The PDK used here is ASAP7 with modified .lib files: the timing, capacitance and power values were changed, while the .lef, .gds and wire RC files are unchanged. All results below are for the modified .lib, and differ from what the original PDK gives.

<file path="src/rtl/drum_mul_scheduler_if.sv">
// drum_mul_scheduler_if: requester, shared-multiplier and response signals of the drum scheduler
interface drum_mul_scheduler_if #(
    parameter int N_REQ = 4,
    parameter int N     = 8,
    parameter int M     = 8
);
    localparam int ID_W = $clog2(N_REQ);

    logic [N_REQ-1:0]   req_valid;
    logic [N_REQ*N-1:0] req_a;
    logic [N_REQ*M-1:0] req_b;
    logic [N_REQ-1:0]   req_ready;
    logic [N-1:0]       mul_a;
    logic [M-1:0]       mul_b;
    logic [N+M-1:0]     mul_r;
    logic               rsp_valid;
    logic               rsp_ready;
    logic [N+M-1:0]     rsp_r;
    logic [ID_W-1:0]    rsp_id;
    logic               busy;

    modport master (
        output req_valid, req_a, req_b, mul_r, rsp_ready,
        input  req_ready, mul_a, mul_b, rsp_valid, rsp_r, rsp_id, busy
    );

    modport slave (
        input  req_valid, req_a, req_b, mul_r, rsp_ready,
        output req_ready, mul_a, mul_b, rsp_valid, rsp_r, rsp_id, busy
    );
endinterface

</file>
<file path="src/rtl/drum_mul_scheduler.sv">
// drum_mul_scheduler: round-robin sharing of one combinational drum multiplier among N_REQ requesters
module drum_mul_scheduler #(
    parameter int N_REQ   = 4,
    parameter int N       = 8,
    parameter int M       = 8,
    parameter int MUL_LAT = 1
) (
    input logic                  clk,
    input logic                  rst,
    drum_mul_scheduler_if.slave  bus
);
    localparam int ID_W  = $clog2(N_REQ);
    localparam int LAT_W = $clog2(MUL_LAT + 1);

    if (MUL_LAT < 1) begin : g_bad_lat
        $error("MUL_LAT must be at least 1");
    end
    if (N_REQ < 2 || N_REQ > 16) begin : g_bad_nreq
        $error("N_REQ must be within 2..16");
    end

    typedef enum logic [1:0] {IDLE, CALC, RESP} state_t;

    state_t          state, state_nx;
    logic [ID_W-1:0] rr_ptr, grant;
    logic            found;
    logic [LAT_W-1:0] lat_cnt;

    // first valid requester searching cyclically from rr_ptr
    always_comb begin
        grant = '0;
        found = 1'b0;
        for (int i = 0; i < N_REQ; i++) begin
            if (!found && bus.req_valid[ID_W'((int'(rr_ptr) + i) % N_REQ)]) begin
                found = 1'b1;
                grant = ID_W'((int'(rr_ptr) + i) % N_REQ);
            end
        end
    end

    // one-hot accept, only offered while idle and out of reset
    always_comb begin
        bus.req_ready = '0;
        if (!rst && state == IDLE && found) bus.req_ready[grant] = 1'b1;
    end

    // next-state: accept, wait out the multiplier latency, then hold the response until taken
    always_comb begin
        state_nx = state;
        case (state)
            IDLE:    state_nx = found ? CALC : IDLE;
            CALC:    state_nx = (lat_cnt == '0) ? RESP : CALC;
            RESP:    state_nx = bus.rsp_ready ? IDLE : RESP;
            default: state_nx = IDLE;
        endcase
    end

    // state register
    always_ff @(posedge clk) begin
        state <= rst ? IDLE : state_nx;
    end

    // operand capture, latency countdown, response capture and release
    always_ff @(posedge clk) begin
        if (rst) begin
            rr_ptr        <= '0;
            lat_cnt       <= '0;
            bus.mul_a     <= '0;
            bus.mul_b     <= '0;
            bus.rsp_valid <= 1'b0;
            bus.rsp_r     <= '0;
            bus.rsp_id    <= '0;
        end else begin
            if (state == IDLE && found) begin
                bus.mul_a  <= bus.req_a[grant*N +: N];
                bus.mul_b  <= bus.req_b[grant*M +: M];
                bus.rsp_id <= grant;
                rr_ptr     <= ID_W'((int'(grant) + 1) % N_REQ);
                lat_cnt    <= LAT_W'(MUL_LAT - 1);
            end
            if (state == CALC) begin
                if (lat_cnt != '0) begin
                    lat_cnt <= lat_cnt - LAT_W'(1);
                end else begin
                    bus.rsp_r     <= bus.mul_r;
                    bus.rsp_valid <= 1'b1;
                end
            end
            if (state == RESP && bus.rsp_ready) bus.rsp_valid <= 1'b0;
        end
    end

    assign bus.busy = (state != IDLE);
endmodule
</file>
<file path="src/flat_wrapper.sv">
// flat-port wrapper written by rule: the top's interface ports become plain ports
module drum_mul_scheduler_flat 
#(
    parameter int N_REQ   = 4,
    parameter int N       = 8,
    parameter int M       = 8,
    parameter int MUL_LAT = 1
)
  (clk, rst, bus_req_valid, bus_req_a, bus_req_b, bus_mul_r, bus_rsp_ready, bus_req_ready, bus_mul_a, bus_mul_b, bus_rsp_valid, bus_rsp_r, bus_rsp_id, bus_busy);
  drum_mul_scheduler_if #(.N_REQ(N_REQ), .N(N), .M(M)) bus_i ();
  input logic clk;
  input logic rst;
  input wire logic [$bits(bus_i.req_valid)-1:0] bus_req_valid;
  input wire logic [$bits(bus_i.req_a)-1:0] bus_req_a;
  input wire logic [$bits(bus_i.req_b)-1:0] bus_req_b;
  input wire logic [$bits(bus_i.mul_r)-1:0] bus_mul_r;
  input wire logic [$bits(bus_i.rsp_ready)-1:0] bus_rsp_ready;
  output wire logic [$bits(bus_i.req_ready)-1:0] bus_req_ready;
  output wire logic [$bits(bus_i.mul_a)-1:0] bus_mul_a;
  output wire logic [$bits(bus_i.mul_b)-1:0] bus_mul_b;
  output wire logic [$bits(bus_i.rsp_valid)-1:0] bus_rsp_valid;
  output wire logic [$bits(bus_i.rsp_r)-1:0] bus_rsp_r;
  output wire logic [$bits(bus_i.rsp_id)-1:0] bus_rsp_id;
  output wire logic [$bits(bus_i.busy)-1:0] bus_busy;
  assign bus_i.req_valid = bus_req_valid;
  assign bus_i.req_a = bus_req_a;
  assign bus_i.req_b = bus_req_b;
  assign bus_i.mul_r = bus_mul_r;
  assign bus_i.rsp_ready = bus_rsp_ready;
  assign bus_req_ready = bus_i.req_ready;
  assign bus_mul_a = bus_i.mul_a;
  assign bus_mul_b = bus_i.mul_b;
  assign bus_rsp_valid = bus_i.rsp_valid;
  assign bus_rsp_r = bus_i.rsp_r;
  assign bus_rsp_id = bus_i.rsp_id;
  assign bus_busy = bus_i.busy;
  drum_mul_scheduler #(.N_REQ(N_REQ), .N(N), .M(M), .MUL_LAT(MUL_LAT)) u_core (.clk(clk), .rst(rst), .bus(bus_i));
endmodule
</file>
<file path="config.mk">
export PLATFORM = asap7
export DESIGN_NAME = drum_mul_scheduler_flat
export DESIGN_NICKNAME = d
export VERILOG_FILES = /design/src/rtl/drum_mul_scheduler_if.sv /design/src/rtl/drum_mul_scheduler.sv /design/src/flat_wrapper.sv
export SDC_FILE = /design/constraint.sdc
export NUM_CORES = 1
export LEC_CHECK = 0
export ABC_CLOCK_PERIOD_IN_PS = 280
export BC_NLDM_LIB_FILES = /design/modified/asap7sc7p5t_AO_RVT_FF_nldm_211120.lib /design/modified/asap7sc7p5t_INVBUF_RVT_FF_nldm_220122.lib /design/modified/asap7sc7p5t_OA_RVT_FF_nldm_211120.lib /design/modified/asap7sc7p5t_SIMPLE_RVT_FF_nldm_211120.lib /design/modified/asap7sc7p5t_SEQ_RVT_FF_nldm_220123.lib
export BUFFER_PORTS_ARGS = -buffer_cell BUFx2_ASAP7_75t_R
export CAP_MARGIN = 30
export CORE_MARGIN = 1.2
export CORE_UTILIZATION = 40
export CORNER = BC
export DETAILED_ROUTE_END_ITERATION = 16
export GPL_TIMING_DRIVEN = 1
export PLACE_DENSITY = 0.7
export SLEW_MARGIN = 20
export SYNTH_ARGS = -nofsm -noshare
export SYNTH_HDL_FRONTEND = slang
export SYNTH_SLANG_ARGS = --single-unit
</file>
<file path="constraint.sdc">
# times in ps, capacitances in fF
create_clock -name clk -period 280 [get_ports clk]
set_input_delay 0 -clock clk [delete_from_list [all_inputs] [get_ports clk]]
set_output_delay 0 -clock clk [all_outputs]
set_load 10 [all_outputs]
</file>
<file path="asap7_excerpts/config.mk">
# Excerpt of asap7/config.mk
# A value set with ?= is a default, which the design's own settings replace.
export DONT_USE_CELLS          = *x1p*_ASAP7* *xp*_ASAP7*
export DONT_USE_CELLS          += SDF* ICG*
export PLACE_DENSITY ?= 0.60
export MIN_ROUTING_LAYER       ?= M2
export MIN_CLK_ROUTING_LAYER   ?= M4
export MAX_ROUTING_LAYER       ?= M7
</file>
<file path="asap7_excerpts/tech.lef">
# Excerpt of asap7/lef/asap7_tech_1x_201209.lef
LAYER M1
  TYPE ROUTING ;
  DIRECTION VERTICAL ;
  PITCH 0.036 ;
  WIDTH 0.018 ;
END M1
LAYER M2
  TYPE ROUTING ;
  DIRECTION HORIZONTAL ;
  WIDTH 0.018 ;
  PITCH 0.045 0.036 ;
END M2
LAYER M3
  TYPE ROUTING ;
  DIRECTION VERTICAL ;
  PITCH 0.036 ;
  WIDTH 0.018 ;
END M3
LAYER M4
  TYPE ROUTING ;
  DIRECTION HORIZONTAL ;
  PITCH 0.048 ;
  WIDTH 0.024 ;
END M4
LAYER M5
  TYPE ROUTING ;
  DIRECTION VERTICAL ;
  PITCH 0.048 ;
  WIDTH 0.024 ;
END M5
LAYER M6
  TYPE ROUTING ;
  DIRECTION HORIZONTAL ;
  PITCH 0.064 ;
  WIDTH 0.032 ;
END M6
LAYER M7
  TYPE ROUTING ;
  DIRECTION VERTICAL ;
  PITCH 0.064 ;
  WIDTH 0.032 ;
  TYPE ROUTING ;
  DIRECTION VERTICAL ;
END M7
# Excerpt of asap7/lef/asap7sc7p5t_28_R_1x_220121a.lef
SITE asap7sc7p5t
  CLASS CORE ;
  SIZE 0.054 BY 0.270 ;
END asap7sc7p5t
</file>
<file path="asap7_excerpts/setRC.tcl">
# Excerpt of asap7/setRC.tcl
# Resistance in kohm and capacitance in fF, per um of wire. Final timing uses extracted values instead.
set_layer_rc -layer M2 -resistance 4.62311E-02 -capacitance 1.84542E-01
set_layer_rc -layer M3 -resistance 3.63251E-02 -capacitance 1.53955E-01
set_layer_rc -layer M4 -resistance 2.03083E-02 -capacitance 1.89434E-01
set_layer_rc -layer M5 -resistance 1.93005E-02 -capacitance 1.71593E-01
set_layer_rc -layer M6 -resistance 1.18619E-02 -capacitance 1.76146E-01
set_layer_rc -layer M7 -resistance 1.25311E-02 -capacitance 1.47030E-01
set_wire_rc -signal -resistance 3.23151E-02 -capacitance 1.73323E-01
set_wire_rc -clock -resistance 5.13971E-02 -capacitance 1.44549E-01
</file>
<file path="asap7_excerpts/modified/cells.lib">
/* Modified .lib (not the original ASAP7 values) */
/* An excerpt, not the whole library; the values are the modified ones that the flow read. It holds,
   for a selection of cell families, the type with the most total area after synthesis of run 1.
   Some cells of the worst setup path after layout of run 1 are included. Delay tables are given for
   some arcs of that path, cut to the rows and columns near its slews and loads. Of an arc's
   conditions, only those that set its delay on the path are kept. Further tables are examples, with
   their first few index points only. Units and nominal conditions, the same in each file, are given
   once. Everything else is left out. */
/* /design/modified/asap7sc7p5t_AO_RVT_FF_nldm_211120.lib (modified) */
library (asap7sc7p5t_AO_RVT_FF_nldm_211120) {
  delay_model : table_lookup;
  capacitive_load_unit (1,ff);
  leakage_power_unit : "1pW";
  time_unit : "1ps";
  voltage_unit : "1V";
  nom_voltage : 0.77;
  lu_table_template (delay_template_7x7_x1) {
    variable_1 : input_net_transition;
    variable_2 : total_output_net_capacitance;
  }
  power_lut_template (power_template_7x7_x1) {
    variable_1 : input_transition_time;
    variable_2 : total_output_net_capacitance;
  }
  cell (AO21x1_ASAP7_75t_R) {
    area : 0.08748;
    leakage_power () {
      value : 146.807;
    }
    pin (Y) {
      direction : output;
      function : "(A1 * A2) + (B)";
      internal_power () {
        related_pin : "B";
        when : "(!A1 * !A2)";
        rise_power (power_template_7x7_x1) {
          index_1 ("5, 10, 20");
          index_2 ("0.72, 1.44");
          values ( \
            "0.0747378, 0.0782538", \
            "0.0711492, 0.0740424", \
            "0.069048, 0.0716706" \
          );
        }
      }
    }
    pin (A1) {
      direction : input;
      capacitance : 0.564207;
      rise_capacitance : 0.564207;
      fall_capacitance : 0.556553;
    }
    pin (A2) {
      direction : input;
      capacitance : 0.577097;
      rise_capacitance : 0.577097;
      fall_capacitance : 0.576941;
    }
    pin (B) {
      direction : input;
      capacitance : 0.577361;
      rise_capacitance : 0.570404;
      fall_capacitance : 0.577361;
    }
  }
  cell (AO221x1_ASAP7_75t_R) {
    area : 0.1458;
    pin (Y) {
      direction : output;
      function : "(A1 * A2) + (B1 * B2) + (C)";
      timing () {
        related_pin : "A2";
        timing_sense : positive_unate;
        timing_type : combinational;
        when : "(A1 * B1 * !B2 * !C)";
        cell_fall (delay_template_7x7_x1) {
          index_1 ("10, 20");
          index_2 ("5.76, 11.52");
          values ( \
            "41.1022, 56.5696", \
            "43.1401, 58.6097" \
          );
        }
      }
    }
    pin (A1) {
      direction : input;
      capacitance : 0.477202;
      rise_capacitance : 0.470361;
      fall_capacitance : 0.477202;
    }
    pin (A2) {
      direction : input;
      capacitance : 0.446093;
      rise_capacitance : 0.443505;
      fall_capacitance : 0.446093;
    }
    pin (B1) {
      direction : input;
      capacitance : 0.519096;
      rise_capacitance : 0.519083;
      fall_capacitance : 0.519096;
    }
    pin (B2) {
      direction : input;
      capacitance : 0.489203;
      rise_capacitance : 0.489203;
      fall_capacitance : 0.484585;
    }
    pin (C) {
      direction : input;
      capacitance : 0.486315;
      rise_capacitance : 0.479286;
      fall_capacitance : 0.486315;
    }
  }
}
/* /design/modified/asap7sc7p5t_INVBUF_RVT_FF_nldm_220122.lib (modified) */
library (asap7sc7p5t_INVBUF_RVT_FF_nldm_211120) {
  lu_table_template (delay_template_7x7_x1) {
    variable_1 : input_net_transition;
    variable_2 : total_output_net_capacitance;
  }
  cell (BUFx2_ASAP7_75t_R) {
    area : 0.0729;
    leakage_power () {
      value : 71.3225;
    }
    pin (Y) {
      direction : output;
      function : "A";
    }
    pin (A) {
      direction : input;
      capacitance : 0.571272;
      rise_capacitance : 0.571272;
      fall_capacitance : 0.570939;
    }
  }
  cell (BUFx3_ASAP7_75t_R) {
    area : 0.08748;
    pin (Y) {
      direction : output;
      function : "A";
      timing () {
        related_pin : "A";
        timing_sense : positive_unate;
        timing_type : combinational;
        cell_fall (delay_template_7x7_x1) {
          index_1 ("40, 80, 160");
          index_2 ("2.88, 5.76, 11.52, 23.04");
          values ( \
            "16.0035, 17.9597, 21.3456, 27.6424", \
            "20.561, 22.6286, 26.0939, 32.439", \
            "26.8032, 29.0812, 32.7368, 39.1205" \
          );
        }
      }
    }
    pin (A) {
      direction : input;
      capacitance : 0.686578;
      rise_capacitance : 0.686432;
      fall_capacitance : 0.686578;
    }
  }
  cell (INVx1_ASAP7_75t_R) {
    area : 0.04374;
    leakage_power () {
      value : 45.0104;
    }
    pin (Y) {
      direction : output;
      function : "!A";
    }
    pin (A) {
      direction : input;
      capacitance : 0.512787;
      rise_capacitance : 0.512759;
      fall_capacitance : 0.512787;
    }
  }
  cell (INVx2_ASAP7_75t_R) {
    area : 0.05832;
    pin (Y) {
      direction : output;
      function : "!A";
      timing () {
        related_pin : "A";
        timing_sense : negative_unate;
        timing_type : combinational;
        cell_fall (delay_template_7x7_x1) {
          index_1 ("20, 40");
          index_2 ("1.44, 2.88, 5.76");
          values ( \
            "8.92536, 12.504, 17.9718", \
            "11.201, 16.0373, 23.338" \
          );
        }
      }
    }
    pin (A) {
      direction : input;
      capacitance : 0.990337;
      rise_capacitance : 0.989618;
      fall_capacitance : 0.990337;
    }
  }
}
/* /design/modified/asap7sc7p5t_OA_RVT_FF_nldm_211120.lib (modified) */
library (asap7sc7p5t_OA_RVT_FF_nldm_211120) {
  lu_table_template (delay_template_7x7_x1) {
    variable_1 : input_net_transition;
    variable_2 : total_output_net_capacitance;
  }
  power_lut_template (power_template_7x7_x1) {
    variable_1 : input_transition_time;
    variable_2 : total_output_net_capacitance;
  }
  cell (OA211x2_ASAP7_75t_R) {
    area : 0.11664;
    leakage_power () {
      value : 110.969;
    }
    pin (Y) {
      direction : output;
      function : "(A1 * B * C) + (A2 * B * C)";
      timing () {
        related_pin : "B";
        timing_sense : positive_unate;
        timing_type : combinational;
        when : "(A1 * A2 * C)";
        cell_fall (delay_template_7x7_x1) {
          index_1 ("5, 10");
          index_2 ("1.44, 2.88");
          values ( \
            "28.8951, 32.1483", \
            "30.6846, 33.934" \
          );
        }
      }
      internal_power () {
        related_pin : "C";
        when : "(!A1 * A2 * B)";
        rise_power (power_template_7x7_x1) {
          index_1 ("5, 10, 20");
          index_2 ("1.44, 2.88, 5.76");
          values ( \
            "0.176566, 0.181182, 0.188286", \
            "0.174928, 0.179388, 0.186554", \
            "0.172896, 0.176664, 0.178861" \
          );
        }
      }
    }
    pin (A1) {
      direction : input;
      capacitance : 0.416698;
      rise_capacitance : 0.413212;
      fall_capacitance : 0.416698;
    }
    pin (A2) {
      direction : input;
      capacitance : 0.439223;
      rise_capacitance : 0.438952;
      fall_capacitance : 0.439223;
    }
    pin (B) {
      direction : input;
      capacitance : 0.336503;
      rise_capacitance : 0.336503;
      fall_capacitance : 0.331324;
    }
    pin (C) {
      direction : input;
      capacitance : 0.344391;
      rise_capacitance : 0.344391;
      fall_capacitance : 0.338139;
    }
  }
}
/* /design/modified/asap7sc7p5t_SIMPLE_RVT_FF_nldm_211120.lib (modified) */
library (asap7sc7p5t_SIMPLE_RVT_FF_nldm_250407) {
  lu_table_template (delay_template_7x7) {
    variable_1 : input_net_transition;
    variable_2 : total_output_net_capacitance;
  }
  cell (AND2x2_ASAP7_75t_R) {
    area : 0.08748;
    cell_leakage_power : 82.2506;
    leakage_power () {
      value : 82.2506;
    }
    pin (Y) {
      direction : output;
      function : "(A * B)";
      timing () {
        related_pin : "A";
        timing_sense : positive_unate;
        timing_type : combinational;
        cell_rise (delay_template_7x7) {
          index_1 ("5, 10");
          index_2 ("1.44, 2.88, 5.76");
          values ( \
            "13.487, 15.7964, 19.7801", \
            "14.3872, 16.6944, 20.6729" \
          );
        }
      }
    }
    pin (A) {
      direction : input;
      capacitance : 0.480698;
      rise_capacitance : 0.480698;
      fall_capacitance : 0.471101;
    }
    pin (B) {
      direction : input;
      capacitance : 0.490459;
      rise_capacitance : 0.489718;
      fall_capacitance : 0.490459;
    }
  }
  cell (NAND2x1_ASAP7_75t_R) {
    area : 0.08748;
    cell_leakage_power : 92.0087;
    leakage_power () {
      value : 92.0087;
    }
    pin (Y) {
      direction : output;
      function : "(!A) + (!B)";
      timing () {
        related_pin : "A";
        timing_sense : negative_unate;
        timing_type : combinational;
        cell_rise (delay_template_7x7) {
          index_1 ("5, 10, 20");
          index_2 ("0.72, 1.44, 2.88");
          values ( \
            "6.2815, 7.90333, 11.0559", \
            "7.60912, 9.24064, 12.4147", \
            "9.95838, 11.8996, 15.1988" \
          );
        }
      }
    }
    pin (A) {
      direction : input;
      capacitance : 0.820025;
      rise_capacitance : 0.820025;
      fall_capacitance : 0.794436;
    }
    pin (B) {
      direction : input;
      capacitance : 0.821218;
      rise_capacitance : 0.819994;
      fall_capacitance : 0.821218;
    }
  }
  cell (NOR2x1_ASAP7_75t_R) {
    area : 0.08748;
    cell_leakage_power : 47.7078;
    leakage_power () {
      value : 47.7078;
    }
    pin (Y) {
      direction : output;
      function : "(!A * !B)";
      timing () {
        related_pin : "A";
        timing_sense : negative_unate;
        timing_type : combinational;
        cell_rise (delay_template_7x7) {
          index_1 ("5, 10, 20");
          index_2 ("0.72, 1.44");
          values ( \
            "5.01103, 6.40619", \
            "5.91112, 7.35081", \
            "7.07073, 8.78723" \
          );
        }
      }
    }
    pin (A) {
      direction : input;
      capacitance : 0.947813;
      rise_capacitance : 0.915893;
      fall_capacitance : 0.947813;
    }
    pin (B) {
      direction : input;
      capacitance : 0.960645;
      rise_capacitance : 0.960645;
      fall_capacitance : 0.95894;
    }
  }
  cell (OR2x2_ASAP7_75t_R) {
    area : 0.08748;
    cell_leakage_power : 180.49;
    leakage_power () {
      value : 180.49;
    }
    pin (Y) {
      direction : output;
      function : "(A) + (B)";
      timing () {
        related_pin : "B";
        timing_sense : positive_unate;
        timing_type : combinational;
        cell_fall (delay_template_7x7) {
          index_1 ("5, 10, 20, 40");
          index_2 ("1.44, 2.88");
          values ( \
            "12.98, 14.9378", \
            "14.1726, 16.1338", \
            "16.5959, 18.5462", \
            "20.2846, 22.3061" \
          );
        }
      }
    }
    pin (A) {
      direction : input;
      capacitance : 0.390401;
      rise_capacitance : 0.381827;
      fall_capacitance : 0.390401;
    }
    pin (B) {
      direction : input;
      capacitance : 0.388989;
      rise_capacitance : 0.388989;
      fall_capacitance : 0.3886;
    }
  }
  cell (XNOR2x2_ASAP7_75t_R) {
    area : 0.16038;
    cell_leakage_power : 135.841;
    leakage_power () {
      value : 135.841;
    }
    pin (Y) {
      direction : output;
      function : "(A * B) + (!A * !B)";
      timing () {
        related_pin : "A";
        timing_sense : non_unate;
        timing_type : combinational;
        cell_rise (delay_template_7x7) {
          index_1 ("5, 10");
          index_2 ("1.44, 2.88, 5.76");
          values ( \
            "21.7721, 24.1528, 28.4272", \
            "22.9852, 25.3717, 29.6417" \
          );
        }
      }
    }
    pin (A) {
      direction : input;
      capacitance : 0.800858;
      rise_capacitance : 0.796114;
      fall_capacitance : 0.800858;
    }
    pin (B) {
      direction : input;
      capacitance : 0.750612;
      rise_capacitance : 0.750612;
      fall_capacitance : 0.679481;
    }
  }
}
/* /design/modified/asap7sc7p5t_SEQ_RVT_FF_nldm_220123.lib (modified) */
library (asap7sc7p5t_SEQ_RVT_FF_nldm_220123) {
  lu_table_template (delay_template_7x7) {
    variable_1 : input_net_transition;
    variable_2 : total_output_net_capacitance;
  }
  power_lut_template (passive_power_template_7x1) {
    variable_1 : input_transition_time;
  }
  cell (DFFHQNx1_ASAP7_75t_R) {
    area : 0.2916;
    leakage_power () {
      value : 212.484;
    }
    pin (QN) {
      direction : output;
      function : "IQN";
      timing () {
        related_pin : "CLK";
        timing_sense : non_unate;
        timing_type : rising_edge;
        cell_rise (delay_template_7x7) {
          index_1 ("10, 20");
          index_2 ("0.72, 1.44, 2.88, 5.76");
          values ( \
            "34.9745, 38.2331, 43.6315, 52.6772", \
            "37.5128, 40.8128, 46.204, 55.2309" \
          );
        }
      }
    }
    pin (CLK) {
      direction : input;
      capacitance : 0.396728;
      rise_capacitance : 0.393261;
      fall_capacitance : 0.396728;
      internal_power () {
        when : "(!D * !QN)";
        fall_power (passive_power_template_7x1) {
          index_1 ("5, 10");
          values ( \
            "0.46716, 0.463389" \
          );
        }
      }
    }
    pin (D) {
      direction : input;
      capacitance : 0.472226;
      rise_capacitance : 0.472226;
      fall_capacitance : 0.470635;
    }
    ff (IQN,IQNN) {
      clocked_on : "CLK";
      next_state : "!D";
    }
  }
}
</file>
Results with the modified .lib:
== After elaboration in Yosys (flattened, before gate mapping) ==
Index checks and enable logic that the tools add are counted.

* Add/subtract/negate cells: 5
* Order comparisons: 6
* Eq/ne operators: 2
* Shift operators: 2
* Multiplexer cells: 30
* Bitwise operators: 1
* Reduce and logical (&&, ||, !) cells: 16

{| class="wikitable"
|+ Operators with widths
! kind !! count
|-
| $shiftx A32 B6 Y8 || 2
|-
| $mux W1 || 17
|-
| $lt A2 B4 Y1 const B || 4
|-
| $mux W2 || 6
|-
| $bmux W1 S2 || 4
|-
| $logic_and A1 B1 Y1 || 8
|-
| $pmux W2 S3 || 1
|-
| $add A2 B1 Y2 const B || 2
|-
| $add A2 B2 Y2 const B || 2
|-
| $logic_not A1 Y1 || 4
|-
| $mux W4 || 1
|-
| $lt A2 B3 Y1 const B || 1
|-
| $demux W1 S2 || 1
|-
| $eq A2 B1 Y1 const B || 1
|-
| $eq A2 B2 Y1 const B || 1
|-
| $ge A2 B1 Y1 const B || 1
|-
| $logic_not A2 Y1 || 1
|-
| $reduce_and A2 Y1 || 1
|-
| $reduce_bool A2 Y1 || 1
|-
| $reduce_or A2 Y1 || 1
|-
| $not A1 Y1 || 1
|-
| $sub A1 B1 Y1 const B || 1
|}

* Register bits: 40
* Input port bits: 87
* Output and inout bits: 40

== Logic depth before layout (Yosys ltp) ==
Gate-level depths: netlist of run 1.

* Word-level depth: 18
* Gate-level depth with buffers: 8
* Gate-level depth less buffers: 6

== Worst setup path before layout of run 1 ==
Ideal clock, no wire load.

* Path type: register -> register
* Start point: register u_core.rr_ptr[1]
* End point: register, netlist name u_core.bus.mul_a[0]
* Data arrival time: 182.1 ps
* Setup slack: 87.2 ps
* Cell stages (with the launch flop): 8
* Path buffers: 1
* Clock period less this slack: 192.8 ps
* Path through: DFFHQNx1 > AND2x2 > AO21x1 > AO221x1 > BUFx3 > AND2x2 > AO21x1 > AO222x2

* Cells in the longest elaborated chain, start to end: 14

{| class="wikitable"
|+ RTL lines
! what !! RTL line !! RTL
|-
| from (decl) || drum_mul_scheduler.sv:25 || <nowiki>logic [ID_W-1:0] rr_ptr, grant;</nowiki>
|-
| from (signal assigned) || drum_mul_scheduler.sv:78 || <nowiki>rr_ptr <= ID_W'((int'(grant) + 1) % N_REQ);</nowiki>
|-
| parallel branches: the longest is 14 deep, another holds $add A2 B1 Y2 || -- ||
|}

Parallel ways; which one is timed is not known. The select of a mux whose other input is x is not followed.
A chain may end at the register's enable or synchronous reset.

== Final worst setup path of run 1 ==
* Start point: register u_core.rr_ptr[1]
* End point: register, netlist name u_core.bus.mul_b[2]

* Cells in the longest elaborated chain, start to end: 14

{| class="wikitable"
|+ RTL lines
! what
|-
| parallel branches: the longest is 14 deep, another holds $add A2 B1 Y2
|}

Parallel ways; which one is timed is not known. The select of a mux whose other input is x is not followed.

== The excerpt's cells in the synthesized netlist of run 1 ==
{| class="wikitable"
|+ Instances and area
! cell !! count !! total area (µm²)
|-
| DFFHQNx1 || 40 || 11.664
|-
| OA211x2 || 28 || 3.266
|-
| AO21x1 || 37 || 3.237
|-
| BUFx2 || 42 || 3.062
|-
| AND2x2 || 27 || 2.362
|-
| INVx1 || 45 || 1.968
|-
| NAND2x1 || 20 || 1.750
|-
| OR2x2 || 17 || 1.487
|-
| NOR2x1 || 10 || 0.875
|-
| BUFx3 || 3 || 0.262
|-
| XNOR2x2 || 1 || 0.160
|-
| AO221x1 || 1 || 0.146
|-
| INVx2 || 1 || 0.058
|-
| types not in the excerpt (11) || 36 || 4.432
|-
| all cells || 308 || 34.730
|}

== Worst setup path after layout of run 1, arc by arc ==
Loads are pin plus wire capacitance. Wire resistance can move a delay away from a plain table lookup.

* Path type: register -> register
* Launch clock arrival: 25.3 ps

{| class="wikitable"
|+ Arc by arc
! cell !! arc !! edge in and out !! wire delay to the input (ps) !! slew at the input (ps) !! output load (fF) !! arc delay (ps) !! output arrival (ps)
|-
| DFFHQNx1 || CLK->QN || rise->rise || 0.0 || 15.7 || 2.68 || 44.3 || 69.6
|-
| INVx2 || A->Y || rise->fall || 0.2 || 24.6 || 3.05 || 13.5 || 83.3
|-
| AO21x1 || A1->Y || fall->fall || 0.3 || 17.1 || 1.52 || 22.8 || 106.4
|-
| AO221x1 || A2->Y || fall->fall || 0.1 || 12.6 || 11.01 || 54.6 || 161.0
|-
| BUFx3 || A->Y || fall->fall || 1.1 || 70.2 || 9.61 || 23.3 || 185.4
|-
| OR2x2 || B->Y || fall->fall || 1.2 || 15.7 || 0.60 || 14.4 || 201.0
|-
| AO21x1 || A1->Y || fall->fall || 0.0 || 4.8 || 0.46 || 15.1 || 216.2
|-
| OA211x2 || B->Y || fall->fall || 0.0 || 7.4 || 0.56 || 27.8 || 244.0
|}

* Data arrival time: 244.0 ps
* Required time: 304.3 ps
* Setup slack: 60.3 ps

Results with the modified .lib:
==> metrics.txt, run 1 <==
# TYPE chip_impl_metric gauge
chip_impl_info{name="run_status",value="finished, final reports clean"} 1
chip_impl_metric{name="internal-power",unit="W"} 0.000329
chip_impl_metric{name="timing.clock.skew",unit="ps"} 2.26
chip_impl_metric{name="synth_simple_gate_area_share",unit="%"} 21.9
chip_impl_metric{name="power.share.combinational",unit="%"} 57.1
chip_impl_metric{name="detail_route.iter0.violations",unit=""} 82
chip_impl_metric{name="timing.critical_path.arrival",unit="ps"} 244
chip_impl_metric{name="core_area",unit="sq um"} 82.3
chip_impl_metric{name="detail_route.vias_per_cell",unit=""} 5.98
chip_impl_metric{name="pre_cts_ws",unit="ps"} 54.7
chip_impl_metric{name="final-seq-area",unit="sq um"} 11.7
chip_impl_info{name="worst_hold_launch",value="bus_mul_r[11]"} 1
chip_impl_metric{name="yosys_register_bits",unit=""} 40
chip_impl_metric{name="layout_cell_share_with_drive_strength_beyond_1",unit="%"} 61.6
chip_impl_info{name="worstSetupStartpointType",value="register"} 1
chip_impl_metric{name="post_cts.repair.setup_buffers",unit=""} 0
chip_impl_metric{name="cts_made_buffers",unit=""} 5
chip_impl_metric{name="synthesized_netlist_net_count",unit=""} 395
chip_impl_metric{name="postLayoutCoreUtil",unit="%"} 56.0
chip_impl_metric{name="first_global_vias",unit=""} 3048
chip_impl_metric{name="postLayoutSetupSlackWorst",unit="ps"} 60.3
chip_impl_metric{name="max-cap-violations",unit=""} 0
chip_impl_metric{name="tritoncts_num_sinks",unit=""} 40
chip_impl_metric{name="finalCritPeriodShare",unit="%"} 78.5
chip_impl_metric{name="final-setup-viol-count",unit=""} 0
chip_impl_metric{name="finalHoldWorstSlack",unit="ps"} 1.72
chip_impl_metric{name="dieHeight",unit="microns"} 11.7
chip_impl_metric{name="synthesis.area_per_instance",unit="sq um"} 0.113
chip_impl_metric{name="r2r_slack",unit="ps"} 60
chip_impl_metric{name="p_sw",unit="W"} 0.000326
chip_impl_metric{name="insertion_delay",unit="ps"} 26
chip_impl_info{name="worstReg2RegEnd",value="u_core.bus.mul_b[2]"} 1
chip_impl_metric{name="leakage_power_figure",unit="nW"} 33.1
chip_impl_metric{name="synth_warnings",unit=""} 1
chip_impl_metric{name="core.rowCount",unit=""} 33
chip_impl_info{name="largest_family_of_logic_cells_by_synthesized_area",value="compound AO/OA/AOI/OAI gates"} 1
chip_impl_metric{name="route.detailed.drc",unit=""} 0
chip_impl_metric{name="place.detailed.hpwl",unit="microns"} 629
chip_impl_metric{name="postSynthCellCount",unit=""} 308
chip_impl_metric{name="switching_share",unit="%"} 49.8
chip_impl_metric{name="slowest_delay",unit="ps"} 55
chip_impl_info{name="grt_setup_unrepaired",value="no"} 1
chip_impl_info{name="timing.rr.start",value="u_core.rr_ptr[1]"} 1
chip_impl_info{name="timing_worst_setup_path_type",value="register to register"} 1
chip_impl_metric{name="multiInputGateArea",unit="sq um"} 17.7
chip_impl_info{name="slowest_stage",value="AO221x1_ASAP7_75t_R"} 1
chip_impl_metric{name="area.growth.synth_to_final",unit="%"} 32.7
chip_impl_metric{name="critical_path.max_fanout",unit=""} 17
chip_impl_metric{name="depth_of_the_worst_register_to_register_path",unit=""} 7
chip_impl_metric{name="worst_ep_required_time",unit="ps"} 304
chip_impl_metric{name="wl",unit="microns"} 871
chip_impl_metric{name="route.antenna.remaining_nets",unit=""} 0
chip_impl_metric{name="power-per-cell-area",unit="nW/um^2"} 14200
chip_impl_metric{name="io_buffer_count",unit=""} 126
chip_impl_metric{name="power.ir.vdd_worst",unit="uV"} 2650
chip_impl_metric{name="clock.fmax",unit="MHz"} 4550
chip_impl_metric{name="p_clk_share",unit="%"} 13.0
chip_impl_metric{name="tightestPinTransition",unit="ps"} 129
chip_impl_metric{name="clock_tree.buffer_depth",unit=""} 2
chip_impl_metric{name="yosys.cell_types.count",unit=""} 24
chip_impl_metric{name="first_pass_grt_wire_length",unit="mm"} 1.36
chip_impl_metric{name="cts_max_level",unit=""} 2
chip_impl_info{name="cts-root-buf",value="BUFx2_ASAP7_75t_R"} 1
chip_impl_metric{name="boundaryPins",unit=""} 127
chip_impl_metric{name="die_width",unit="microns"} 11.7
chip_impl_metric{name="grt-ovfl-total",unit=""} 0
chip_impl_metric{name="final_net_count",unit=""} 523
chip_impl_metric{name="fraction_of_the_mapped_netlist_area_in_compound_gates",unit="%"} 28.6
chip_impl_metric{name="drt_first_pass_iters",unit=""} 3
chip_impl_metric{name="track_usage",unit="%"} 7.59
chip_impl_metric{name="synthesis.area",unit="sq um"} 34.7
chip_impl_metric{name="antennaDiodeCount",unit=""} 0
chip_impl_metric{name="yosys.area_share.xor_xnor",unit="%"} 0.462
chip_impl_metric{name="timing.critical_path.buf_inv",unit=""} 2
chip_impl_info{name="cpLargestDelayFamily",value="compound AO/OA/AOI/OAI gates"} 1
chip_impl_metric{name="yosys.area_share.adder",unit="%"} 0
chip_impl_metric{name="synth_sequential_area_ratio",unit="%"} 33.6
chip_impl_info{name="worst_hold_path_type",value="input port to register"} 1
chip_impl_metric{name="clock_slew_at_the_register_clock_pins_of_the_worst_setup_and_hold_paths",unit="ps"} 16
chip_impl_info{name="hold_path_end",value="u_core.bus.rsp_r[11]"} 1
chip_impl_metric{name="min_path_cells",unit=""} 3
chip_impl_metric{name="timing.final.hold_violations",unit=""} 0
chip_impl_info{name="worst_setup_path_end_kind",value="register"} 1
chip_impl_metric{name="routed_wire_length_per_instance",unit="microns"} 1.73
chip_impl_metric{name="period_minus_slack",unit="ps"} 220
chip_impl_metric{name="initial_core_utilization",unit="%"} 42.2
chip_impl_metric{name="fillCellCount",unit=""} 475
chip_impl_info{name="critical_path.cell_chain",value="INVx2 > AO21x1 > AO221x1 > BUFx3 > OR2x2 > AO21x1 > OA211x2"} 1
chip_impl_metric{name="dr_total_vias",unit=""} 3007
chip_impl_metric{name="design.die.area",unit="sq um"} 137
chip_impl_metric{name="grt_start_max_net_pins",unit=""} 39
chip_impl_metric{name="gpl.final_weighted_congestion",unit=""} 0.511
chip_impl_info{name="cts_tree",value="done"} 1
chip_impl_metric{name="slew_headroom",unit="%"} 59.7
chip_impl_metric{name="share_seq_of_total_power",unit="%"} 29.9
chip_impl_info{name="cp_common_cell",value="AO21x1_ASAP7_75t_R"} 1
chip_impl_metric{name="finalSetupTns",unit="ps"} 0
chip_impl_metric{name="final-max-slew-violation-count",unit=""} 0
cells in the mapped netlist, drive strengths merged:
library cell,count,area (sq um)
INV,46,2.03
BUF,45,3.32
DFFHQN,40,11.7
AO21,37,3.24
OA211,28,3.27
AND2,27,2.36
NAND2,20,1.75
OR2,17,1.49
OA21,14,1.43
NOR2,10,0.875
AO222,8,1.40
OR3,4,0.350
AND3,3,0.262
AND4,1,0.102
AO221,1,0.146
AOI21,1,0.117
AOI221,1,0.204
NAND3,1,0.160
NOR3,1,0.160
OAI22,1,0.146
OR4,1,0.102
XNOR2,1,0.160
worst register-to-register path, stage delays in order, from the launching register on:
cell                  delay (ps)
DFFHQNx1_ASAP7_75t_R          44
INVx2_ASAP7_75t_R             14
AO21x1_ASAP7_75t_R            23
AO221x1_ASAP7_75t_R           55
BUFx3_ASAP7_75t_R             24
OR2x2_ASAP7_75t_R             16
AO21x1_ASAP7_75t_R            15
OA211x2_ASAP7_75t_R           28
power by group through the flow:
stage | Sequential [W] | Combinational (W) | Clock (W)
6_report | 0.000196 | 0.000374 | 0.0000849
5_1_grt | 0.000198 | 0.000393 | 0.0000911
4_1_cts | 0.000196 | 0.000374 | 0.0000862
3_5_place_dp | 0.000201 | 0.000366 | 0
3_3_place_gp | 0.000200 | 0.000364 | 0
2_1_floorplan | 0.000199 | 0.000319 | 0
how the worst max path moves through the flow:
stage | startpoint | cells past startpoint | to | slack, ps
6_report | u_core.rr_ptr[1] | 7 | u_core.bus.mul_b[2] | 60
5_1_grt | u_core.rr_ptr[1] | 7 | u_core.bus.mul_a[5] | 51
4_1_cts | u_core.rr_ptr[1] | 7 | u_core.bus.mul_a[5] | 58
3_5_place_dp | u_core.rr_ptr[1] | 7 | u_core.bus.mul_b[2] | 55
3_3_place_gp | u_core.rr_ptr[1] | 7 | u_core.bus.mul_a[4] | 60
2_1_floorplan | u_core.rr_ptr[1] | 7 | u_core.bus.mul_a[0] | 87
logic make-up (layout without fill, tap and decap cells):
kind of cell | Yosys count | count (layout)
buf+inv | 91 | 220
simple gates | 85 | 85
xor+xnor | 1 | 1
flops | 40 | 40
compound gates | 91 | 91
state kept, by name (all words and copies together) (netlist names):
| name | flops |
|---|---|
| u_core.bus.rsp_r | 16 |
| u_core.rr_ptr | 2 |
| u_core.lat_cnt | 1 |
| u_core.bus.rsp_id | 2 |
| u_core.state | 2 |
| u_core.bus.rsp_valid | 1 |
| u_core.bus.mul_b | 8 |
| u_core.bus.mul_a | 8 |
routing by layer:
metal  vias to the layer above  share of wire [%]  global-route usage, %  routed length (microns)
M1                        1249                  -                      -                        -
M2                        1514                 38                   15.3                      330
M3                         185                 41                   13.6                      358
M4                          59                 11                   4.15                      100
M5                           0                9.4                   4.56                       82
M6                           0                  0                      0                        0
M7                           -                  0                      0                        0
metrics by stage:
step	power, W	std cells	instance area (sq um)
6_report	0.000655	503	46.1
5_1_grt	0.000682	503	46.1
4_1_cts	0.000657	495	45.5
3_5_place_dp	0.000567	458	42.8
3_3_place_gp	0.000564	458	42.8
2_1_floorplan	0.000518	308	34.7
cell type report:
cell class,count,area share (%)
multi-input cells,177,38.4
repair buffers,166,26.4
flip-flops and latches,40,25.3
inverters,46,4.40
well taps,66,4.18
clock buffers,6,1.04
clock inverters,2,0.253
cells in the final DEF (no fill, tap or decap):
cell	n
OR4x1_ASAP7_75t_R	1
BUFx4f_ASAP7_75t_R	1
AO21x1_ASAP7_75t_R	37
NOR3x1_ASAP7_75t_R	1
OA21x2_ASAP7_75t_R	14
BUFx3_ASAP7_75t_R	3
INVx1_ASAP7_75t_R	46
AND2x2_ASAP7_75t_R	27
OAI22x1_ASAP7_75t_R	1
NOR2x1_ASAP7_75t_R	10
OR2x2_ASAP7_75t_R	17
INVx3_ASAP7_75t_R	1
AND4x1_ASAP7_75t_R	1
NAND3x1_ASAP7_75t_R	1
AND3x1_ASAP7_75t_R	3
AOI221x1_ASAP7_75t_R	1
NAND2x1_ASAP7_75t_R	20
DFFHQNx1_ASAP7_75t_R	40
INVx2_ASAP7_75t_R	1
OA211x2_ASAP7_75t_R	28
OR3x1_ASAP7_75t_R	4
BUFx2_ASAP7_75t_R	168
XNOR2x2_ASAP7_75t_R	1
AOI21x1_ASAP7_75t_R	1
AO222x2_ASAP7_75t_R	8
AO221x1_ASAP7_75t_R	1
timing repair:
item / in CTS / in global routing
endpoints found under the hold margin: 19 / 8
hold buffers: 29 / 8
resized for setup: 0 / 0
(Power assumes the default switching activity.)
==> run 2, diff against run 1 <==
--- a/config.mk
+++ b/config.mk
@@ -5,7 +5,8 @@
 export SDC_FILE = /design/constraint.sdc
 export NUM_CORES = 1
 export LEC_CHECK = 0
-export ABC_CLOCK_PERIOD_IN_PS = 280
+export ABC_AREA = 1
+export ABC_CLOCK_PERIOD_IN_PS = 209
 export BC_NLDM_LIB_FILES = /design/modified/asap7sc7p5t_AO_RVT_FF_nldm_211120.lib /design/modified/asap7sc7p5t_INVBUF_RVT_FF_nldm_220122.lib /design/modified/asap7sc7p5t_OA_RVT_FF_nldm_211120.lib /design/modified/asap7sc7p5t_SIMPLE_RVT_FF_nldm_211120.lib /design/modified/asap7sc7p5t_SEQ_RVT_FF_nldm_220123.lib
 export BUFFER_PORTS_ARGS = -buffer_cell BUFx2_ASAP7_75t_R
 export CAP_MARGIN = 30
@@ -14,7 +15,7 @@
 export CORNER = BC
 export DETAILED_ROUTE_END_ITERATION = 16
 export GPL_TIMING_DRIVEN = 1
-export PLACE_DENSITY = 0.7
+export PLACE_DENSITY = 0.67
 export SLEW_MARGIN = 20
 export SYNTH_ARGS = -nofsm -noshare
 export SYNTH_HDL_FRONTEND = slang
==> constraint.sdc (replaced) <==
# times in ps, capacitances in fF
create_clock -name clk -period 209 [get_ports clk]
set_input_delay 0 -clock clk [delete_from_list [all_inputs] [get_ports clk]]
set_output_delay 0 -clock clk [all_outputs]
set_load 10 [all_outputs]
Results with the modified .lib:
==> metrics.txt, run 2 <==
# TYPE chip_impl_metric gauge
chip_impl_info{name="run_status",value="finished with violations"} 1
chip_impl_info{name="violations",value="negative hold slack, negative setup slack"} 1
chip_impl_metric{name="timing.critical_path.buf_inv",unit=""} 4
chip_impl_info{name="slowest_stage",value="DFFHQNx1_ASAP7_75t_R"} 1
chip_impl_metric{name="dr_total_vias",unit=""} 4283
chip_impl_metric{name="wl",unit="mm"} 1.31
chip_impl_metric{name="clock.fmax",unit="MHz"} 4720
chip_impl_metric{name="power.share.combinational",unit="%"} 84.7
chip_impl_info{name="biggestRegsByFlops",value="u_core.bus.rsp_r: 16 flops, u_core.bus.mul_a: 8 flops, u_core.bus.mul_b: 8 flops"} 1
chip_impl_metric{name="finalNonFillerCells",unit=""} 738
chip_impl_info{name="critical_path.cell_chain",value="BUFx6f > INVx8 > NOR2x2 > NOR2x1 > NOR2x1 > NAND2x1 > NOR3x1 > NOR3x1 > BUFx10 > AND3x4 > BUFx6f"} 1
chip_impl_info{name="worst_hold_path_type",value="input port to register"} 1
chip_impl_metric{name="internal-power",unit="W"} 0.00128
chip_impl_metric{name="detailed_place.area",unit="sq um"} 56.6
chip_impl_metric{name="grt-ovfl-total",unit=""} 0
chip_impl_metric{name="switching_share",unit="%"} 58.1
chip_impl_info{name="ys_top_cells_by_area",value="DFFHQNx1_ASAP7_75t_R (25%), NAND3x1_ASAP7_75t_R (14%), NAND2x1_ASAP7_75t_R (12%)"} 1
chip_impl_metric{name="timing.final.hold_violations",unit=""} 5
chip_impl_metric{name="cts_made_buffers",unit=""} 5
chip_impl_metric{name="cts_max_level",unit=""} 2
chip_impl_metric{name="die_width",unit="microns"} 13.1
chip_impl_metric{name="finalCritPeriodShare",unit="%"} 101
chip_impl_metric{name="final-max-slew-violation-count",unit=""} 0
chip_impl_metric{name="finalHoldWorstSlack",unit="ps"} -0.866
chip_impl_metric{name="design.die.area",unit="sq um"} 172
chip_impl_info{name="synth_commonest_cells",value="NAND2x1_ASAP7_75t_R (65), NOR2x1_ASAP7_75t_R (57), INVx1_ASAP7_75t_R (55)"} 1
chip_impl_metric{name="first_global_vias",unit=""} 4159
chip_impl_metric{name="synthesis.area_per_instance",unit="sq um"} 0.119
chip_impl_metric{name="dieHeight",unit="microns"} 13.1
chip_impl_info{name="timing_worst_setup_path_type",value="register to primary output"} 1
chip_impl_metric{name="synth_top_area_share",unit="%"} 25.3
chip_impl_metric{name="share_seq_of_total_power",unit="%"} 10.8
chip_impl_metric{name="critical_path.max_fanout",unit=""} 14
chip_impl_metric{name="area.growth.synth_to_final",unit="%"} 54.2
chip_impl_metric{name="antennaDiodeCount",unit=""} 0
chip_impl_metric{name="insertion_delay",unit="ps"} 28
chip_impl_info{name="dominantRegCellSynth",value="DFFHQNx1_ASAP7_75t_R"} 1
chip_impl_metric{name="power.ir.vdd_worst",unit="uV"} 15000
chip_impl_metric{name="timing.clock.skew",unit="ps"} 1.26
chip_impl_info{name="hold_path_end",value="u_core.bus.mul_b[6]"} 1
chip_impl_metric{name="final-seq-area",unit="sq um"} 11.7
chip_impl_metric{name="postSynthCellCount",unit=""} 388
chip_impl_info{name="grt_setup_unrepaired",value="yes"} 1
chip_impl_metric{name="tightestPinTransition",unit="ps"} 100
chip_impl_metric{name="core.rowCount",unit=""} 39
chip_impl_metric{name="gpl.final_weighted_congestion",unit=""} 0.561
chip_impl_metric{name="synthesis.area",unit="sq um"} 46.1
chip_impl_metric{name="synth_warnings",unit=""} 1
chip_impl_metric{name="max-cap-violations",unit=""} 0
chip_impl_metric{name="final-setup-viol-count",unit=""} 3
chip_impl_metric{name="p_sw",unit="W"} 0.00178
chip_impl_metric{name="slew_headroom",unit="%"} 68.7
chip_impl_info{name="final_cell_mix",value="BUFx2_ASAP7_75t_R (235), NAND2x1_ASAP7_75t_R (57), INVx1_ASAP7_75t_R (54), NOR2x1_ASAP7_75t_R (51)"} 1
chip_impl_metric{name="clock_slew_at_the_register_clock_pins_of_the_worst_setup_and_hold_paths",unit="ps"} 12
chip_impl_metric{name="period_minus_slack",unit="ps"} 212
chip_impl_metric{name="io_buffer_count",unit=""} 126
chip_impl_metric{name="r2r_slack",unit="ps"} -0.09
chip_impl_info{name="worstSetupStartpointType",value="register"} 1
chip_impl_metric{name="placed_cells_incl_taps",unit=""} 584
chip_impl_info{name="worst_setup_path_end_kind",value="primary output"} 1
chip_impl_metric{name="boundaryPins",unit=""} 127
chip_impl_metric{name="routed_wire_length_per_instance",unit="microns"} 1.77
chip_impl_metric{name="detail_route.vias_per_cell",unit=""} 5.80
chip_impl_metric{name="multiInputGateArea",unit="sq um"} 30.6
chip_impl_metric{name="route.detailed.drc",unit=""} 0
chip_impl_info{name="worstReg2RegEnd",value="u_core.bus.mul_b[1]"} 1
chip_impl_metric{name="initial_core_utilization",unit="%"} 41.1
chip_impl_info{name="worst_hold_launch",value="bus_req_b[22]"} 1
chip_impl_metric{name="tritoncts_num_sinks",unit=""} 40
chip_impl_metric{name="min_path_cells",unit=""} 6
chip_impl_metric{name="depth_of_the_worst_register_to_register_path",unit=""} 17
chip_impl_metric{name="postLayoutSetupSlackWorst",unit="ps"} -2.69
chip_impl_metric{name="yosys_register_bits",unit=""} 40
chip_impl_info{name="mostFrequentLayoutCell",value="BUFx2_ASAP7_75t_R"} 1
chip_impl_metric{name="yosys.cell_types.count",unit=""} 24
chip_impl_metric{name="p_clk_share",unit="%"} 4.5
chip_impl_metric{name="fin_total_pwr",unit="W"} 0.00306
chip_impl_info{name="timing.rr.start",value="u_core.rr_ptr[0]"} 1
chip_impl_metric{name="grt_start_max_net_pins",unit=""} 29
chip_impl_metric{name="leakage_power_figure",unit="nW"} 48.8
chip_impl_metric{name="postSynth.asyncResetShare",unit="%"} 0
chip_impl_metric{name="synthesized_netlist_net_count",unit=""} 475
chip_impl_metric{name="detail_route.iter0.violations",unit=""} 46
chip_impl_metric{name="synth_sequential_area_ratio",unit="%"} 25.3
chip_impl_metric{name="largest_register_ffs",unit=""} 16
chip_impl_metric{name="final_net_count",unit=""} 746
chip_impl_metric{name="track_usage",unit="%"} 8.27
chip_impl_metric{name="core_area",unit="sq um"} 112
chip_impl_metric{name="fillCellCount",unit=""} 507
chip_impl_metric{name="first_pass_grt_wire_length",unit="mm"} 1.91
chip_impl_metric{name="final_cell_area",unit="sq um"} 71.1
chip_impl_metric{name="worst_ep_required_time",unit="ps"} 209
chip_impl_metric{name="route.antenna.remaining_nets",unit=""} 0
chip_impl_info{name="synth_top_area_cell",value="DFFHQNx1_ASAP7_75t_R"} 1
chip_impl_metric{name="power-per-cell-area",unit="nW/um^2"} 43000
chip_impl_metric{name="place.detailed.hpwl",unit="microns"} 844
chip_impl_info{name="cts_tree",value="done"} 1
chip_impl_info{name="top_register",value="u_core.bus.rsp_r"} 1
chip_impl_metric{name="timing.critical_path.arrival",unit="ps"} 212
chip_impl_metric{name="clock_tree.buffer_depth",unit=""} 2
chip_impl_metric{name="drt_first_pass_iters",unit=""} 3
chip_impl_info{name="cts-root-buf",value="BUFx4_ASAP7_75t_R"} 1
chip_impl_info{name="cpLargestDelayFamily",value="simple AND/OR/NAND/NOR gates"} 1
chip_impl_metric{name="layout_cell_share_with_drive_strength_beyond_1",unit="%"} 56.1
chip_impl_metric{name="slowest_delay",unit="ps"} 42
chip_impl_info{name="synthMostInstantiatedCell",value="NAND2x1_ASAP7_75t_R"} 1
-- run 2: changes by cell type in the layout (fill, tap and decap cells not counted), sizes merged, moves of 28 or more --
cell   previous run  this run
NOR2             10        67
NAND2            20        67
BUF             172       291
NAND3             1        41
OA211            28         0
-- run 2: worst reg2reg max path, stage delays in order, from the launching register on --
cell	delay (ps)
DFFHQNx1_ASAP7_75t_R	42
BUFx6f_ASAP7_75t_R	14
INVx8_ASAP7_75t_R	13
NOR2x2_ASAP7_75t_R	9
NOR2x1_ASAP7_75t_R	7
NOR2x1_ASAP7_75t_R	10
NAND2x1_ASAP7_75t_R	12
NOR3x1_ASAP7_75t_R	13
NOR3x1_ASAP7_75t_R	14
NOR2x2_ASAP7_75t_R	9
BUFx6f_ASAP7_75t_R	10
BUFx12f_ASAP7_75t_R	11
NAND2x1_ASAP7_75t_R	7
NAND2x1_ASAP7_75t_R	6
BUFx2_ASAP7_75t_R	10
NOR3x1_ASAP7_75t_R	5
BUFx2_ASAP7_75t_R	9
NOR2x1_ASAP7_75t_R	4
-- run 2: routing by layer --
metal	part of all wire (%)	wire length (microns)	track usage (%)
M7	0	0	0
M6	0	0	0
M5	4.6	60	2.69
M4	8.5	111	2.99
M3	51	661	17.1
M2	36	470	17.3
-- run 2: repair_timing --
item / 4_1_cts / 5_1_grt
endpoints found under the setup margin: 4 / 20
hold buffers: 120 / 2
pin swaps: 3 / 18
endpoints found under the hold margin: 33 / 2
setup buffers: 4 / 26
resized for setup: 14 / 43
cloned: 0 / 3
-- run 2: cell type report --
class,instances,area share [%]
Multi-Input combinational cell,267,43.0
Tap cell,78,3.20
Inverter,60,4.00
Clock inverter,2,0.246
Timing Repair Buffer,285,32.2
Sequential cell,40,16.4
Clock buffer,6,0.882
-- run 2: logic make-up (layout without fill, tap and decap cells) --
group	count (synthesis)	count (layout)	synth area share, %
xor+xnor	1	1	0.380
buf+inv	81	353	10.7
flops	40	40	25.3
simple gates	208	208	51.1
compound gates	58	58	12.6
-- run 2: how the worst max path moves through the flow --
stage | to | cells after the start | startpoint
final | bus_req_ready[0] | 11 | u_core.rr_ptr[0]
after global routing | bus_req_ready[0] | 11 | u_core.rr_ptr[0]
after CTS | bus_req_ready[1] | 13 | u_core.rr_ptr[0]
after detailed placement | u_core.bus.mul_a[5] | 13 | u_core.rr_ptr[0]
after global placement | u_core.bus.mul_a[5] | 13 | u_core.rr_ptr[0]
after floorplan | u_core.bus.mul_b[0] | 14 | u_core.rr_ptr[0]
-- run 2: through the flow --
step | hold WS (ps) | utilization [%] | setup slack (ps) | setup TNS [ps]
after CTS | -0.284 | 59.8 | 0.682 | 0
after global routing | 0.140 | 63.4 | -6.39 | -45.8
final | -0.866 | 63.4 | -2.69 | -4.17
after detailed placement | 15.3 | 50.6 | 5.89 | 0
after global placement | 15.3 | 50.6 | 9.23 | 0
after floorplan | 7.29 | - | 26.9 | 0
-- run 2: power by group through the flow --
stage	clock (W)	sequential [W]	combinational (W)
4_1_cts	0.000138	0.000330	0.00225
3_3_place_gp	0	0.000334	0.00194
3_5_place_dp	0	0.000335	0.00196
5_1_grt	0.000146	0.000336	0.00270
2_1_floorplan	0	0.000330	0.00175
6_report	0.000137	0.000332	0.00259
==> run 3, diff against run 2 <==
==> constraint.sdc (replaced) <==
# times in ps, capacitances in fF
create_clock -name clk -period 209 [get_ports clk]
set_input_delay 31.35 -clock clk [delete_from_list [all_inputs] [get_ports clk]]
set_output_delay 31.35 -clock clk [all_outputs]
set_load 10 [all_outputs]
Results with the modified .lib:
==> metrics.txt, run 3 (same netlist as run 2, synthesis figures left out) <==
# TYPE chip_impl_metric gauge
chip_impl_info{name="run_status",value="finished with violations"} 1
chip_impl_info{name="violations",value="negative setup slack"} 1
chip_impl_metric{name="antennaDiodeCount",unit=""} 0
chip_impl_metric{name="design.die.area",unit="sq um"} 172
chip_impl_metric{name="finalNonFillerCells",unit=""} 606
chip_impl_metric{name="core_area",unit="sq um"} 112
chip_impl_metric{name="io_buffer_count",unit=""} 126
chip_impl_info{name="biggestRegsByFlops",value="u_core.bus.rsp_r: 16 flops, u_core.bus.mul_a: 8 flops, u_core.bus.mul_b: 8 flops"} 1
chip_impl_metric{name="route.detailed.drc",unit=""} 0
chip_impl_metric{name="timing.final.hold_violations",unit=""} 0
chip_impl_metric{name="clock_tree.buffer_depth",unit=""} 2
chip_impl_metric{name="die_width",unit="microns"} 13.1
chip_impl_metric{name="pre_cts_ws",unit="ps"} 3.42
chip_impl_metric{name="timing.critical_path.buf_inv",unit=""} 3
chip_impl_metric{name="detail_route.vias_per_cell",unit=""} 5.81
chip_impl_metric{name="power.ir.vdd_worst",unit="uV"} 13500
chip_impl_metric{name="detail_route.wirelength.m2",unit="microns"} 418
chip_impl_metric{name="m3WireLength",unit="microns"} 463
chip_impl_metric{name="layout_cell_share_with_drive_strength_beyond_1",unit="%"} 42.6
chip_impl_metric{name="final-setup-viol-count",unit=""} 4
chip_impl_metric{name="final-seq-area",unit="sq um"} 11.7
chip_impl_info{name="top_register",value="u_core.bus.rsp_r"} 1
chip_impl_metric{name="r2r_slack",unit="ps"} 6
chip_impl_metric{name="largest_register_ffs",unit=""} 16
chip_impl_metric{name="tightestPinTransition",unit="ps"} 58.1
chip_impl_metric{name="routed_wire_length_per_instance",unit="microns"} 1.73
chip_impl_metric{name="core.rowCount",unit=""} 39
chip_impl_metric{name="clock.fmax",unit="MHz"} 4420
chip_impl_info{name="worst_hold_path_type",value="input port to register"} 1
chip_impl_metric{name="cts_hold_buf",unit=""} 0
chip_impl_info{name="slowest_stage",value="DFFHQNx1_ASAP7_75t_R"} 1
chip_impl_metric{name="drt_first_pass_iters",unit=""} 3
chip_impl_metric{name="dr_total_vias",unit=""} 3522
chip_impl_metric{name="grt-ovfl-total",unit=""} 0
chip_impl_metric{name="min_path_cells",unit=""} 2
chip_impl_metric{name="depth_of_the_worst_register_to_register_path",unit=""} 14
chip_impl_metric{name="period_minus_slack",unit="ps"} 226
chip_impl_info{name="worst_hold_launch",value="bus_mul_r[9]"} 1
chip_impl_metric{name="cts_max_level",unit=""} 2
chip_impl_info{name="worstReg2RegEnd",value="u_core.bus.mul_a[4]"} 1
chip_impl_metric{name="tritoncts_num_sinks",unit=""} 40
chip_impl_metric{name="route.antenna.remaining_nets",unit=""} 0
chip_impl_metric{name="place.detailed.hpwl",unit="microns"} 846
chip_impl_info{name="cp_common_cell",value="NOR2x1_ASAP7_75t_R"} 1
chip_impl_metric{name="clock_slew_at_the_register_clock_pins_of_the_worst_setup_and_hold_paths",unit="ps"} 12
chip_impl_metric{name="m4_wirelength",unit="microns"} 110
chip_impl_metric{name="detail_route.iter0.violations",unit=""} 37
chip_impl_info{name="cts_tree",value="done"} 1
chip_impl_metric{name="critical_path.max_fanout",unit=""} 7
chip_impl_info{name="mostFrequentLayoutCell",value="BUFx2_ASAP7_75t_R"} 1
chip_impl_metric{name="initial_core_utilization",unit="%"} 41.1
chip_impl_metric{name="boundaryPins",unit=""} 127
chip_impl_metric{name="finalSetupTns",unit="ps"} -66.9
chip_impl_metric{name="finalHoldWorstSlack",unit="ps"} 15.9
chip_impl_metric{name="first_global_vias",unit=""} 3504
chip_impl_info{name="timing.rr.start",value="u_core.rr_ptr[0]"} 1
chip_impl_metric{name="postLayoutCoreUtil",unit="%"} 53.1
chip_impl_metric{name="finalCritPeriodShare",unit="%"} 108
chip_impl_metric{name="final-max-slew-violation-count",unit=""} 0
chip_impl_metric{name="insertion_delay",unit="ps"} 28
chip_impl_metric{name="gpl.final_weighted_congestion",unit=""} 0.566
chip_impl_metric{name="final_net_count",unit=""} 614
chip_impl_info{name="cpLargestDelayFamily",value="simple AND/OR/NAND/NOR gates"} 1
chip_impl_info{name="critical_path.cell_chain",value="BUFx6f > BUFx3 > NOR2x1 > NOR2x2 > NOR2x1 > NOR2x1 > NAND2x1 > NAND2x1 > NAND2x2 > NOR2x2 > AND2x4 > BUFx6f"} 1
chip_impl_metric{name="leakage_power_figure",unit="nW"} 41.5
chip_impl_info{name="timing_worst_setup_path_type",value="register to primary output"} 1
chip_impl_metric{name="first_pass_grt_wire_length",unit="mm"} 1.65
chip_impl_metric{name="cts_made_buffers",unit=""} 5
chip_impl_metric{name="fillCellCount",unit=""} 599
chip_impl_metric{name="multiInputGateArea",unit="sq um"} 29.9
chip_impl_metric{name="wl",unit="mm"} 1.05
chip_impl_metric{name="area.growth.synth_to_final",unit="%"} 29.2
chip_impl_metric{name="postLayoutSetupSlackWorst",unit="ps"} -17.2
chip_impl_metric{name="slew_headroom",unit="%"} 81.8
chip_impl_metric{name="slowest_delay",unit="ps"} 42
chip_impl_info{name="grt_setup_unrepaired",value="yes"} 1
chip_impl_metric{name="track_usage",unit="%"} 7.18
chip_impl_metric{name="worst_ep_required_time",unit="ps"} 178
chip_impl_info{name="worst_setup_path_end_kind",value="primary output"} 1
chip_impl_info{name="hold_path_end",value="u_core.bus.rsp_r[9]"} 1
chip_impl_metric{name="placed_cells_incl_taps",unit=""} 586
chip_impl_metric{name="grt_start_max_net_pins",unit=""} 28
chip_impl_metric{name="timing.clock.skew",unit="ps"} 1.66
chip_impl_metric{name="timing.critical_path.arrival",unit="ps"} 195
chip_impl_info{name="worstSetupStartpointType",value="register"} 1
chip_impl_info{name="cts-root-buf",value="BUFx4_ASAP7_75t_R"} 1
chip_impl_metric{name="power-per-cell-area",unit="nW/um^2"} 42600
chip_impl_metric{name="max-cap-violations",unit=""} 0
chip_impl_metric{name="dieHeight",unit="microns"} 13.1
chip_impl_info{name="final_cell_mix",value="BUFx2_ASAP7_75t_R (122), NAND2x1_ASAP7_75t_R (65), INVx1_ASAP7_75t_R (55), NOR2x1_ASAP7_75t_R (53), NAND3x1_ASAP7_75t_R (41)"} 1
-- run 3: cell types whose count changed in the layout (fill, tap and decap cells not counted), sizes merged --
cell,previous run,this run
BUF,291,159
-- run 3: worst max path at each step --
stage | startpoint | end | slack, ps | cells after the start
after floorplan | u_core.rr_ptr[0] | bus_req_ready[0] | -4 | 11
after global placement | u_core.rr_ptr[0] | u_core.bus.mul_a[5] | 7 | 13
after detailed placement | u_core.rr_ptr[0] | u_core.bus.mul_a[5] | 3 | 13
after CTS | u_core.rr_ptr[0] | bus_req_ready[3] | -17 | 12
after global routing | u_core.rr_ptr[0] | bus_req_ready[3] | -23 | 12
final | u_core.rr_ptr[0] | bus_req_ready[3] | -17 | 12
-- run 3: what timing repair did --
item / CTS / global route
endpoints found under the setup margin: 4 / 4
pin swaps: 3 / 8
hold endpoints to repair: 0 / 0
cloned: 0 / 1
setup buffers: 5 / 6
gates resized for setup: 10 / 9
-- run 3: layout make-up --
cell class	instances	area share [%]
multi-input combinational	267	50.3
timing repair buffer	153	20.3
sequential	40	19.6
inverter	60	4.70
tap	78	3.82
clock buffer	6	1.05
clock inverter	2	0.294
-- run 3: metrics by stage --
stage / total power, W / area (sq um)
after CTS: 0.00248 / 58.5
after global placement: 0.00228 / 56.9
after global routing: 0.00266 / 59.5
after floorplan: 0.00208 / 46.1
final: 0.00254 / 59.5
after detailed placement: 0.00230 / 56.9
-- run 3: layer usage --
layer  track usage [%]  up-vias  part of all wire, %
M1                   -     1488                    -
M2                15.8     1777                   40
M3                13.3      201                   44
M4                3.22       56                   10
M5                2.80        0                  5.3
M6                   0        0                    0
M7                   0        -                    0
-- run 3: power breakdown --
group	switching, W	leakage, nW	total, W	internal (W)
clock network	0.0000881	0.572	0.000139	0.0000505
registers	0.0000381	9.09	0.000331	0.000293
logic	0.00146	31.8	0.00207	0.000609
total	0.00158	41.5	0.00254	0.000953
-- run 3: worst reg2reg max path: cells and delay by family, from the launching register on --
kind | cells | stage delay, ps
flip-flops | 1 | 42
buffers and inverters | 3 | 47
AND/OR/NAND/NOR | 11 | 107
